$ cat src/rtl/memory_port_arbiter.sv
// Arbitrates one memory controller port between fetch and load/store, one transaction at a time.
// Optional fetch starvation guard: define MEMORY_PORT_ARBITER_STARVE_GUARD_EN.
module memory_port_arbiter #(
    parameter int unsigned ADDR_W       = 32,
    parameter int unsigned DATA_W       = 32,
    parameter int unsigned MEM_LATENCY  = 1,
    parameter int unsigned STARVE_LIMIT = 4
) (
    input  logic              clk_i,
    input  logic              rst_i,
    input  logic              if_req_i,
    input  logic [ADDR_W-1:0] if_addr_i,
    output logic              if_gnt_o,
    output logic              if_done_o,
    output logic [DATA_W-1:0] if_rdata_o,
    input  logic              ls_req_i,
    input  logic              ls_we_i,
    input  logic [1:0]        ls_width_i,
    input  logic [ADDR_W-1:0] ls_addr_i,
    input  logic [DATA_W-1:0] ls_wdata_i,
    output logic              ls_gnt_o,
    output logic              ls_done_o,
    output logic [DATA_W-1:0] ls_rdata_o,
    output logic [ADDR_W-1:0] mem_read_address_o,
    input  logic [DATA_W-1:0] mem_read_data_i,
    output logic [1:0]        mem_write_width_o,
    output logic [ADDR_W-1:0] mem_write_address_o,
    output logic [DATA_W-1:0] mem_write_data_o,
    output logic              mem_write_enable_o,
    output logic              busy_o
);

    localparam int unsigned CNT_W = 4;
    localparam logic [1:0]  WIDTH_WORD = 2'b10;

    if (MEM_LATENCY < 1 || MEM_LATENCY > 15 || STARVE_LIMIT < 1 || STARVE_LIMIT > 15) begin : g_bad_param
        $error("memory_port_arbiter: MEM_LATENCY and STARVE_LIMIT must be within 1..15");
    end

    typedef enum logic [1:0] {
        S_IDLE   = 2'd0,
        S_ACCESS = 2'd1,
        S_RESP   = 2'd2
    } state_t;

    state_t            state_q, state_d;
    logic [CNT_W-1:0]  cnt_q, cnt_d;
    logic              owner_ls_q, owner_ls_d;
    logic [ADDR_W-1:0] addr_q, addr_d;
    logic [DATA_W-1:0] wdata_q, wdata_d;
    logic [1:0]        width_q, width_d;
    logic              wen_q, wen_d;
    logic              if_done_q, if_done_d;
    logic              ls_done_q, ls_done_d;
    logic [DATA_W-1:0] if_rdata_q, if_rdata_d;
    logic [DATA_W-1:0] ls_rdata_q, ls_rdata_d;
    logic              if_gnt_c, ls_gnt_c;
    logic              force_if;

`ifdef MEMORY_PORT_ARBITER_STARVE_GUARD_EN
    logic [CNT_W-1:0]  starve_q, starve_d;
    assign force_if = (starve_q == CNT_W'(STARVE_LIMIT));
`else
    assign force_if = 1'b0;
`endif

    // Next-state, grant and capture logic
    always_comb begin
        state_d    = state_q;
        cnt_d      = cnt_q;
        owner_ls_d = owner_ls_q;
        addr_d     = addr_q;
        wdata_d    = wdata_q;
        width_d    = width_q;
        wen_d      = 1'b0;
        if_done_d  = 1'b0;
        ls_done_d  = 1'b0;
        if_rdata_d = if_rdata_q;
        ls_rdata_d = ls_rdata_q;
        if_gnt_c   = 1'b0;
        ls_gnt_c   = 1'b0;
`ifdef MEMORY_PORT_ARBITER_STARVE_GUARD_EN
        starve_d   = starve_q;
`endif
        case (state_q)
            S_IDLE: begin
                if (!rst_i) begin
                    if (ls_req_i && !(if_req_i && force_if)) begin
                        ls_gnt_c   = 1'b1;
                        owner_ls_d = 1'b1;
                        addr_d     = ls_addr_i;
                        wdata_d    = ls_wdata_i;
                        width_d    = ls_width_i;
                        wen_d      = ls_we_i;
                        cnt_d      = CNT_W'(MEM_LATENCY - 1);
                        state_d    = S_ACCESS;
`ifdef MEMORY_PORT_ARBITER_STARVE_GUARD_EN
                        if (if_req_i) begin
                            starve_d = starve_q + CNT_W'(1);
                        end
`endif
                    end else if (if_req_i) begin
                        if_gnt_c   = 1'b1;
                        owner_ls_d = 1'b0;
                        addr_d     = if_addr_i;
                        wdata_d    = '0;
                        width_d    = WIDTH_WORD;
                        cnt_d      = CNT_W'(MEM_LATENCY - 1);
                        state_d    = S_ACCESS;
`ifdef MEMORY_PORT_ARBITER_STARVE_GUARD_EN
                        starve_d   = '0;
`endif
                    end
                end
            end
            S_ACCESS: begin
                // Read data is sampled on the last latency cycle and handed back in RESP
                if (cnt_q == '0) begin
                    state_d = S_RESP;
                    if (owner_ls_q) begin
                        ls_rdata_d = mem_read_data_i;
                        ls_done_d  = 1'b1;
                    end else begin
                        if_rdata_d = mem_read_data_i;
                        if_done_d  = 1'b1;
                    end
                end else begin
                    cnt_d = cnt_q - CNT_W'(1);
                end
            end
            S_RESP: begin
                state_d = S_IDLE;
            end
            default: begin
                state_d = S_IDLE;
            end
        endcase
    end

    always_ff @(posedge clk_i) begin
        if (rst_i) begin
            state_q    <= S_IDLE;
            cnt_q      <= '0;
            owner_ls_q <= 1'b0;
            addr_q     <= '0;
            wdata_q    <= '0;
            width_q    <= '0;
            wen_q      <= 1'b0;
            if_done_q  <= 1'b0;
            ls_done_q  <= 1'b0;
            if_rdata_q <= '0;
            ls_rdata_q <= '0;
`ifdef MEMORY_PORT_ARBITER_STARVE_GUARD_EN
            starve_q   <= '0;
`endif
        end else begin
            state_q    <= state_d;
            cnt_q      <= cnt_d;
            owner_ls_q <= owner_ls_d;
            addr_q     <= addr_d;
            wdata_q    <= wdata_d;
            width_q    <= width_d;
            wen_q      <= wen_d;
            if_done_q  <= if_done_d;
            ls_done_q  <= ls_done_d;
            if_rdata_q <= if_rdata_d;
            ls_rdata_q <= ls_rdata_d;
`ifdef MEMORY_PORT_ARBITER_STARVE_GUARD_EN
            starve_q   <= starve_d;
`endif
        end
    end

    assign if_gnt_o            = if_gnt_c;
    assign ls_gnt_o            = ls_gnt_c;
    assign if_done_o           = if_done_q;
    assign ls_done_o           = ls_done_q;
    assign if_rdata_o          = if_rdata_q;
    assign ls_rdata_o          = ls_rdata_q;
    assign mem_read_address_o  = addr_q;
    assign mem_write_address_o = addr_q;
    assign mem_write_data_o    = wdata_q;
    assign mem_write_width_o   = width_q;
    assign mem_write_enable_o  = wen_q;
    assign busy_o              = (state_q != S_IDLE);

endmodule
$ cat config.mk
export PLATFORM = asap7
export DESIGN_NAME = memory_port_arbiter
export DESIGN_NICKNAME = d
export VERILOG_FILES = /design/src/rtl/memory_port_arbiter.sv
export SDC_FILE = /design/constraint.sdc
export NUM_CORES = 1
export LEC_CHECK = 0
export ABC_AREA = 1
export BUFFER_PORTS_ARGS = -buffer_cell BUFx2_ASAP7_75t_R
export CAP_MARGIN = 20
export CELL_PAD_IN_SITES_DETAIL_PLACEMENT = 0
export CELL_PAD_IN_SITES_GLOBAL_PLACEMENT = 1
export CORE_UTILIZATION = 38
export CORNER = TC
export DETAILED_ROUTE_END_ITERATION = 8
export MAX_ROUTING_LAYER = M5
export PLACE_DENSITY_LB_ADDON = 0.1
export SLEW_MARGIN = 40
export SYNTH_ARGS = -nofsm -noshare
export SYNTH_HDL_FRONTEND = slang
export SYNTH_SLANG_ARGS = --single-unit
$ cat constraint.sdc
# times in ps, capacitances in fF
create_clock -name clk_i -period 280 [get_ports clk_i]
set_clock_uncertainty 10 [all_clocks]
set_input_delay 56 -clock clk_i [delete_from_list [all_inputs] [get_ports clk_i]]
set_output_delay 56 -clock clk_i [all_outputs]
set_load 10 [all_outputs]
==> results of run 1 <==
-- through the flow --
stage,area [um^2],util
4_1_cts,144.7,0.5497
3_3_place_gp,122.5,0.4652
5_1_grt,146.3,0.5555
3_5_place_dp,122.5,0.4652
6_report,146.3,0.5555
2_1_floorplan,101.4,-
-- what timing repair did --
item,in CTS,in global routing
pin swaps,3,3
gates resized for setup,16,8
gates cloned,0,1
hold buffers,196,5
hold endpoints to repair,132,7
setup buffers,5,9
endpoints found under the setup margin,3,35
-- where the power goes --
part / total (mW) / internal (mW) / switching [mW]
registers: 0.733 / 0.696 / 0.0370
clock network: 0.682 / 0.410 / 0.271
logic: 0.878 / 0.314 / 0.564
-- sequential cells by signal, indices dropped and copies added, names as in the netlist --
signal / flops
if_done_o: 1
if_rdata_o: 32
ls_rdata_o: 32
cnt_q: 4
mem_read_address_o: 32
mem_write_data_o: 32
mem_write_width_o: 2
mem_write_enable_o: 1
ls_done_o: 1
owner_ls_q: 1
state_q: 2
-- cells by family after synthesis --
logic type             after synthesis  synth area share
AO/OA/AOI/OAI                      203            0.2312
buffers and inverters              228            0.1379
flip-flops                         140            0.4028
AND/OR/NAND/NOR                    223            0.2281
-- cells in the mapped netlist (all sizes together) --
| library cell | count | area share |
|---|---|---|
| INV | 146 | 0.063 |
| DFFHQN | 140 | 0.40 |
| NOR2 | 104 | 0.10 |
| AND2 | 99 | 0.097 |
| BUF | 82 | 0.075 |
| AOI21 | 71 | 0.082 |
| OAI21 | 65 | 0.075 |
| AO21 | 33 | 0.028 |
| AO22 | 23 | 0.030 |
| AOI22 | 10 | 0.014 |
| NAND2 | 9 | 0.0095 |
| NAND3 | 8 | 0.015 |
| AND3 | 2 | 0.0017 |
| AND5 | 1 | 0.0012 |
| AOI221 | 1 | 0.0020 |
-- routing by layer --
metal	track usage	share of wire
M6	-	0
M4	0.03481	0.073
M2	0.1892	0.40
M3	0.1630	0.45
M5	0.03952	0.070
M7	-	0
-- worst paths after layout --
path	startpoint	to	slack [ps]	depth (start not counted)
setup / recovery	state_q[0]	ls_gnt_o	-26	5
hold / removal	mem_read_data_i[5]	ls_rdata_o[5]	3	4
hold reg to reg	mem_write_width_o[1]	mem_write_width_o[1]	50	1
setup reg to reg	state_q[0]	mem_read_address_o[4]	4	9
-- area by class of cell --
cell class	instances	area, um^2
Inverter	146	6.488
Timing Repair Buffer	543	41.98
Tap cell	120	3.499
Clock buffer	23	5.161
Sequential cell	140	40.82
Clock inverter	9	1.604
Fill cell	1484	117.0
Multi-Input combinational cell	426	46.73
-- worst max-delay path, delay by kind of cell (launching register included) --
kind,cells,cell delay [ps]
simple gates,3,52
flops,1,67
buf+inv,2,34
==> out/summary.txt, run 1 <==
Final setup viols: 3
N_diodes: 0
Fin crit period: 306.4 ps
WL M2: 963 um
Commonest non-fill, non-tap cells in the layout: BUFx2 (501), INVx1 (142), DFFHQNx1 (140)
Post-Place Setup Slack: 28.47 ps
IO Port Bufs: 302
I/O Pins: 303
Gr ovfl total: 0
CTS H-tree depth: 4
GRT Util Overall: 0.1126
Die area: 336.1 um^2
Critical path launch point type: flop
Flip-flop and latch count after synthesis: 140
Initial DRT Pass Iterations: 4
Crit path largest cell delay: 67 ps
Worst-path clk slew: 18 ps
Routed M3 length: 1089 um
Largest net degree at the start of global routing: 57
TritonCTS clock tree: done
WL/cell: 1.704 um
Placed Cells: 1160
CP max stage cell: DFFHQNx1
Cell Pwr Density: 15680 nW/um^2
Final WS setup: -26.45 ps
DP HPWL: 1754 um
Worst-Skew Late Latency: 85 ps
Mapped Avg Cell Area: 0.1277 um^2
Crit path arrival time: 240 ps
Area growth syn-to-layout: 44.32%
DRT antenna net count: 0
Row count: 60
Sum of routed wire length over all layers: 2397 um
RSZ-0062 raised after global routing: true
Cts bufs inserted: 17
Critical Path Fanout Max: 3
Mapped Nets: 929
Maxcap violations: 0
Worst hold slack: 3.318 ps
Core box area: 263.3 um^2
Cell area after synthesis: 101.4 um^2
Final Cycle Share: 1.094
Fraction of layout instances using a drive strength above 1: 0.5501
Vias per cell: 5.723
Gpl congestion: 0.5916
Vias in the first global route: 7896
CP Cell Sequence: NAND2x2, NOR2x2, NAND2x1, INVx2, BUFx6f
Initial DRC count: 105
Die H: 18.33 um
Slew HR: 0.6739
Outcome: finished with violations
Starting Density: 0.3849
Sequential-to-total area share from yosys stat: 0.4028
Drt drc: 0
Yosys warnings: 1
DR WL M4: 176 um
Mapped Cells: 794
Final slew viol count: 0
Setup TNS: -65.53 ps
Failing checks: negative setup slack
NumNets Final: 1409
Final number of hold-violating endpoints: 0
CTS root buffer: BUFx4
CTS max path bufs: 2
CP endpoint kind: primary output
Pleak: 133.6 nW
Hold Crit Class: input port to flop
First-pass GRT wire length: 3796 um
Yosys cell types: 23
Finished Layout Cells: 1407
Crit Path Category: flop to primary output
Tot Pwr: 2.293 mW
WP data required: 214 ps
Peak VDD IR: 0.008265 V
Max frequency: 3263 MHz
Commonest non-fill, non-tap cell in the layout: BUFx2
TritonCTS Sinks: 140
DIE WIDTH: 18.33 um
Vias: 8052
Pin slew with the least headroom to its limit: 104.4 ps
(Power assumes the default switching activity.)
==> run 2: changes to the inputs <==
ABC_AREA = 0   (was 1)
CORE_UTILIZATION = 36   (was 38)
==> run 2 against run 1 <==
  * The flow still finishes with violations (negative setup slack)
  * First-iteration DRC count fell by 3.8%
  * Worst hold slack better by 0.97 ps
  * Largest power group is now the clock network
  * Via count shrank 12%
  * Synthesized cell count shrank 13%
  * Global-route usage decreased by 0.48 points
  * Critical path type unchanged
==> out/summary.txt, run 2 <==
Outcome: finished with violations
Failing checks: negative setup slack
Filler instances: 1285
Critical Path Fanout Max: 5
Seq pwr share: 0.352
Fin crit period: 299.0 ps
Gr ovfl total: 0
NumNets Final: 1184
Worst hold slack: 4.286 ps
Row count: 57
WL M2: 834 um
Mapped Nets: 824
Tot Pwr: 1.983 mW
Async set-reset flop share out of synthesis: 0
Pleak: 114.5 nW
Vias: 7106
Final WS setup: -19.00 ps
Sw Share: 0.3377
DIE WIDTH: 17.56 um
CP endpoint kind: primary output
Commonest non-fill, non-tap cell in the layout: BUFx2
Final slew viol count: 0
Pin slew with the least headroom to its limit: 88.21 ps
Pint: 1.313 mW
DP HPWL: 1576 um
I/O Pins: 303
Leading area contributor after synthesis: DFFHQNx1
Crit path arrival time: 233 ps
GRT Util Overall: 0.1078
WL/cell: 1.817 um
Worst-Skew Late Latency: 84 ps
Peak VDD IR: 0.004261 V
TritonCTS Sinks: 140
Critical path launch point type: flop
Highest routed metal layer: M5
Cts bufs inserted: 17
Vias per cell: 6.043
Max frequency: 3344 MHz
Mapped Cells: 689
Yosys warnings: 1
Maxcap violations: 0
Top FF cell, synth: DFFHQNx1
Yosys cell types: 25
Hold Crit Class: input port to flop
Largest net degree at the start of global routing: 110
Commonest non-fill, non-tap cells in the layout: BUFx2 (402), INVx1 (141), DFFHQNx1 (140)
DRT antenna net count: 0
P_sw: 669.5 uW
Top cells by count, synth: INVx1 (141), DFFHQNx1 (140), OA211x2 (100)
Clk network pwr share: 0.364
Combinational Power Share: 0.284
Slew HR: 0.7244
Sum of routed wire length over all layers: 2137 um
CTS H-tree depth: 4
IO Port Bufs: 302
Flip-flop and latch count after synthesis: 140
Die H: 17.56 um
Area growth syn-to-layout: 40.40%
Gpl congestion: 0.6016
WP data required: 214 ps
Most frequent cell after synthesis: INVx1
Sequential-to-total area share from yosys stat: 0.4686
Starting Density: 0.3652
First-pass GRT wire length: 3308 um
CTS max path bufs: 2
Setup TNS: -39.62 ps
Final number of hold-violating endpoints: 0
Worst-path clk slew: 15 ps
Core box area: 238.5 um^2
Drt drc: 0
Area share of the leading cell type in the synthesized netlist: 0.4686
Fraction of layout instances using a drive strength above 1: 0.5669
Final setup viols: 3
Initial DRC count: 101
Vias in the first global route: 7223
Top post-synthesis cells by area: DFFHQNx1 (47%), OA211x2 (13%), NAND2x1 (9.8%)
Initial DRT Pass Iterations: 4
DR WL M4: 207 um
CTS root buffer: BUFx4
Cell area after synthesis: 87.12 um^2
Crit Path Category: flop to primary output
Routed M3 length: 928 um
RSZ-0062 raised after global routing: true
Mapped Avg Cell Area: 0.1264 um^2
N_diodes: 0
Cell Pwr Density: 16210 nW/um^2
Die area: 308.2 um^2
Final Cycle Share: 1.068
TritonCTS clock tree: done
[run 2: cell type report]
type                    count  area (um^2)  area share
clock buffers              24        5.745     0.04697
inverters                 142        6.240     0.05102
flip-flops and latches    140        40.82      0.3338
clock inverters             8        1.458     0.01192
multi-input cells         325        32.72      0.2675
well taps                 114        3.324     0.02718
repair buffers            423        32.00      0.2617
[run 2: power groups by stage]
stage          clock (mW)  sequential [mW]  combinational [mW]
6_report            0.722            0.697               0.564
4_1_cts             0.732            0.697               0.564
2_1_floorplan           0            0.713               0.442
5_1_grt             0.751            0.699               0.583
3_3_place_gp            0            0.717               0.533
3_5_place_dp            0            0.717               0.535
[run 2: cell families (layout without fill, tap and decap cells)]
family,after synthesis,after routing,synth area share
simple gates,154,154,0.1575
buf+inv,224,597,0.1567
flops,140,140,0.4686
compound gates,171,171,0.2172
[run 2: repair_timing]
item                       4_1_cts  5_1_grt
setup buffers                    1        1
hold buffers                   102        0
pin swaps                        2        1
setup endpoints to repair        3        4
hold endpoints to repair       101        0
gates resized for setup         10        1
[run 2: through the flow]
| stage | cells | instance area, um^2 | utilization | worst slack (ps) |
|---|---|---|---|---|
| global route | 1176 | 122.3 | 0.5128 | -28.58 |
| detailed placement | 1039 | 106.8 | 0.4476 | 16.10 |
| CTS | 1174 | 121.8 | 0.5105 | -25.01 |
| floorplan | 689 | 87.13 | - | 10.64 |
| global placement | 1039 | 106.8 | 0.4476 | 22.07 |
| finish | 1176 | 122.3 | 0.5128 | -19.00 |
[run 2: layer usage]
| layer | up-vias | global-route usage |
|---|---|---|
| M2 | 3553 | 0.1759 |
| M5 | 0 | 0.04236 |
| M1 | 2934 | - |
| M7 | - | - |
| M3 | 444 | 0.1522 |
| M6 | 0 | - |
| M4 | 175 | 0.03926 |
[run 2: path summary, 6_finish.rpt]
kind | start | end | slack (ps) | depth (start not counted)
setup / recovery | state_q[1] | if_gnt_o | -19 | 3
hold / removal | rst_i | cnt_q[2] | 4 | 3
setup reg to reg | state_q[1] | ls_rdata_o[6] | 15 | 5
hold reg to reg | owner_ls_q | if_done_o | 51 | 1
[run 2: critical path, cell delays in order, from the launching register on]
cell      delay, ps
DFFHQNx1         64
AND2x4           27
AND4x2           35
BUFx6f           24
==> run 3: changes to the inputs <==
PLACE_DENSITY = 0.91   (was not set)
PLACE_DENSITY_LB_ADDON = not set   (was 0.1)
==> run 3 against run 2 <==
  * The run still ends with negative setup slack unresolved
  * First-iteration DRC count increased by 46%
  * Flip-flop and latch count unchanged
  * Largest cell class unchanged
  * Global-route usage increased by 0.16 points
  * Sequential share of layout area increased by 0.26 points
==> out/summary.txt, run 3 (same netlist as run 2, synthesis figures left out) <==
Cell Pwr Density: 15330 nW/um^2
Hold Crit Class: input port to flop
TritonCTS Sinks: 140
Fin crit period: 291.8 ps
Row count: 57
Crit path largest cell delay: 57 ps
Worst-path clk slew: 16 ps
First-pass GRT wire length: 3335 um
Vias: 7244
Pin slew with the least headroom to its limit: 154.4 ps
Final WS setup: -11.79 ps
Initial DRC count: 147
WP buf/inv: 1
DRT antenna net count: 0
Critical path launch point type: flop
Final slew viol count: 0
N_diodes: 0
RSZ-0062 raised after global routing: true
CTS H-tree depth: 4
Crit path arrival time: 226 ps
CP endpoint kind: primary output
Core box area: 238.5 um^2
Final Cycle Share: 1.042
GRT Util Overall: 0.1094
Gr ovfl total: 0
Final number of hold-violating endpoints: 0
Fraction of layout instances using a drive strength above 1: 0.5710
Final setup viols: 2
Outcome: finished with violations
TritonCTS clock tree: done
Gpl congestion: 0.6219
NumNets Final: 1186
IO Port Bufs: 302
CP top delay family: simple AND/OR/NAND/NOR gates
Pleak: 114.5 nW
Filler instances: 1184
CTS max path bufs: 2
Peak VDD IR: 0.006018 V
Starting Density: 0.3652
CTS root buffer: BUFx4
Commonest non-fill, non-tap cells in the layout: BUFx2 (403), INVx1 (140), DFFHQNx1 (140)
Maxcap violations: 0
Commonest non-fill, non-tap cell in the layout: BUFx2
Cts bufs inserted: 17
Vias in the first global route: 7022
Placed Cells: 1036
Critical Path Fanout Max: 4
Die area: 308.2 um^2
Final Util: 0.5088
CP max stage cell: DFFHQNx1
Sum of routed wire length over all layers: 2228 um
Largest net degree at the start of global routing: 105
Slew HR: 0.5176
Finished Layout Cells: 1177
Worst-Skew Late Latency: 83 ps
Crit Path Category: flop to primary output
Failing checks: negative setup slack
Drt drc: 0
I/O Pins: 303
Area growth syn-to-layout: 39.31%
Vias per cell: 6.155
WP data required: 214 ps
CP Cell Sequence: AND2x4, AND4x2, BUFx6f
Die H: 17.56 um
Initial DRT Pass Iterations: 4
DIE WIDTH: 17.56 um
Max frequency: 3427 MHz
DP HPWL: 1518 um
WL/cell: 1.893 um
-- run 3: cell count changes in the layout (fill, tap and decap cells not counted), moves of 2 or more --
cell          before  now
BUFx10            16   18
BUFx16f            0    2
BUFx24             6    3
BUFx4f             2    4
BUFx6f             8    6
CKINVDCx5p33       2    0
INVx3              3    5
INVx5              0    2
INVx6              3    1
NAND2x1           98   96
NAND2x2            1    3
-- run 3: final cells by class --
cell class | instances | area (um^2) | share of cell area
clock inverters | 7 | 0.6124 | 0.005046
inverters | 142 | 6.255 | 0.05154
flip-flops and latches | 140 | 40.82 | 0.3364
well taps | 114 | 3.324 | 0.02739
repair buffers | 425 | 32.95 | 0.2715
multi-input cells | 325 | 32.85 | 0.2707
clock buffers | 24 | 4.549 | 0.03748
-- run 3: report_power, final --
group | leakage [nW] | switching (mW) | total [mW] | internal (mW)
clock | 7.38 | 0.242 | 0.583 | 0.341
sequential | 31.3 | 0.0308 | 0.699 | 0.668
combinational | 75.8 | 0.378 | 0.578 | 0.200
total | 115 | 0.651 | 1.86 | 1.21
-- run 3: path summary, 6_finish.rpt --
path	start	end	slack, ps	cells after the start
worst min register to register	owner_ls_q	if_done_o	50	1
worst min-delay path	if_addr_i[15]	mem_read_address_o[15]	11	3
worst max-delay path	state_q[1]	if_gnt_o	-12	3
worst max register to register	state_q[1]	if_rdata_o[10]	1	7
-- run 3: repair_timing --
| action | CTS | global route |
|---|---|---|
| endpoints found under the hold margin | 101 | 1 |
| endpoints found under the setup margin | 3 | 32 |
| hold buffers | 102 | 1 |
| gates cloned | 0 | 2 |
| pin swaps | 2 | 2 |
| resized for setup | 9 | 6 |
| setup buffers | 3 | 2 |
-- run 3: worst register-to-register path, stage delays in order, from the launching register on --
cell,delay [ps]
DFFHQNx1,57
BUFx3,24
INVx2,12
OR5x2,65
BUFx6f,25
BUFx16f,26
NAND2x1,19
OA211x2,28
-- run 3: layer usage --
metal  wire (um)  share of wire  global-route usage
M2           847           0.38              0.1865
M3           941           0.42              0.1454
M4           297           0.13             0.04927
M5           141          0.063             0.03665
M6             0              0                   -
M7             0              0                   -
-- run 3: metrics by stage --
| stage | TNS [ps] | power [mW] | setup slack (ps) | hold slack [ps] | area (um^2) |
|---|---|---|---|---|---|
| final | -21.26 | 1.860 | -11.79 | 11.20 | 121.4 |
| after global routing | -50.69 | 1.905 | -21.26 | 5.649 | 121.4 |
| after CTS | -26.75 | 1.857 | -14.91 | 0.9917 | 120.2 |
| after detailed placement | 0 | 1.256 | 17.12 | 54.28 | 107.1 |
| after global placement | 0 | 1.254 | 17.73 | 53.67 | 107.1 |
| after floorplan | 0 | 1.155 | 10.64 | 51.34 | 87.13 |
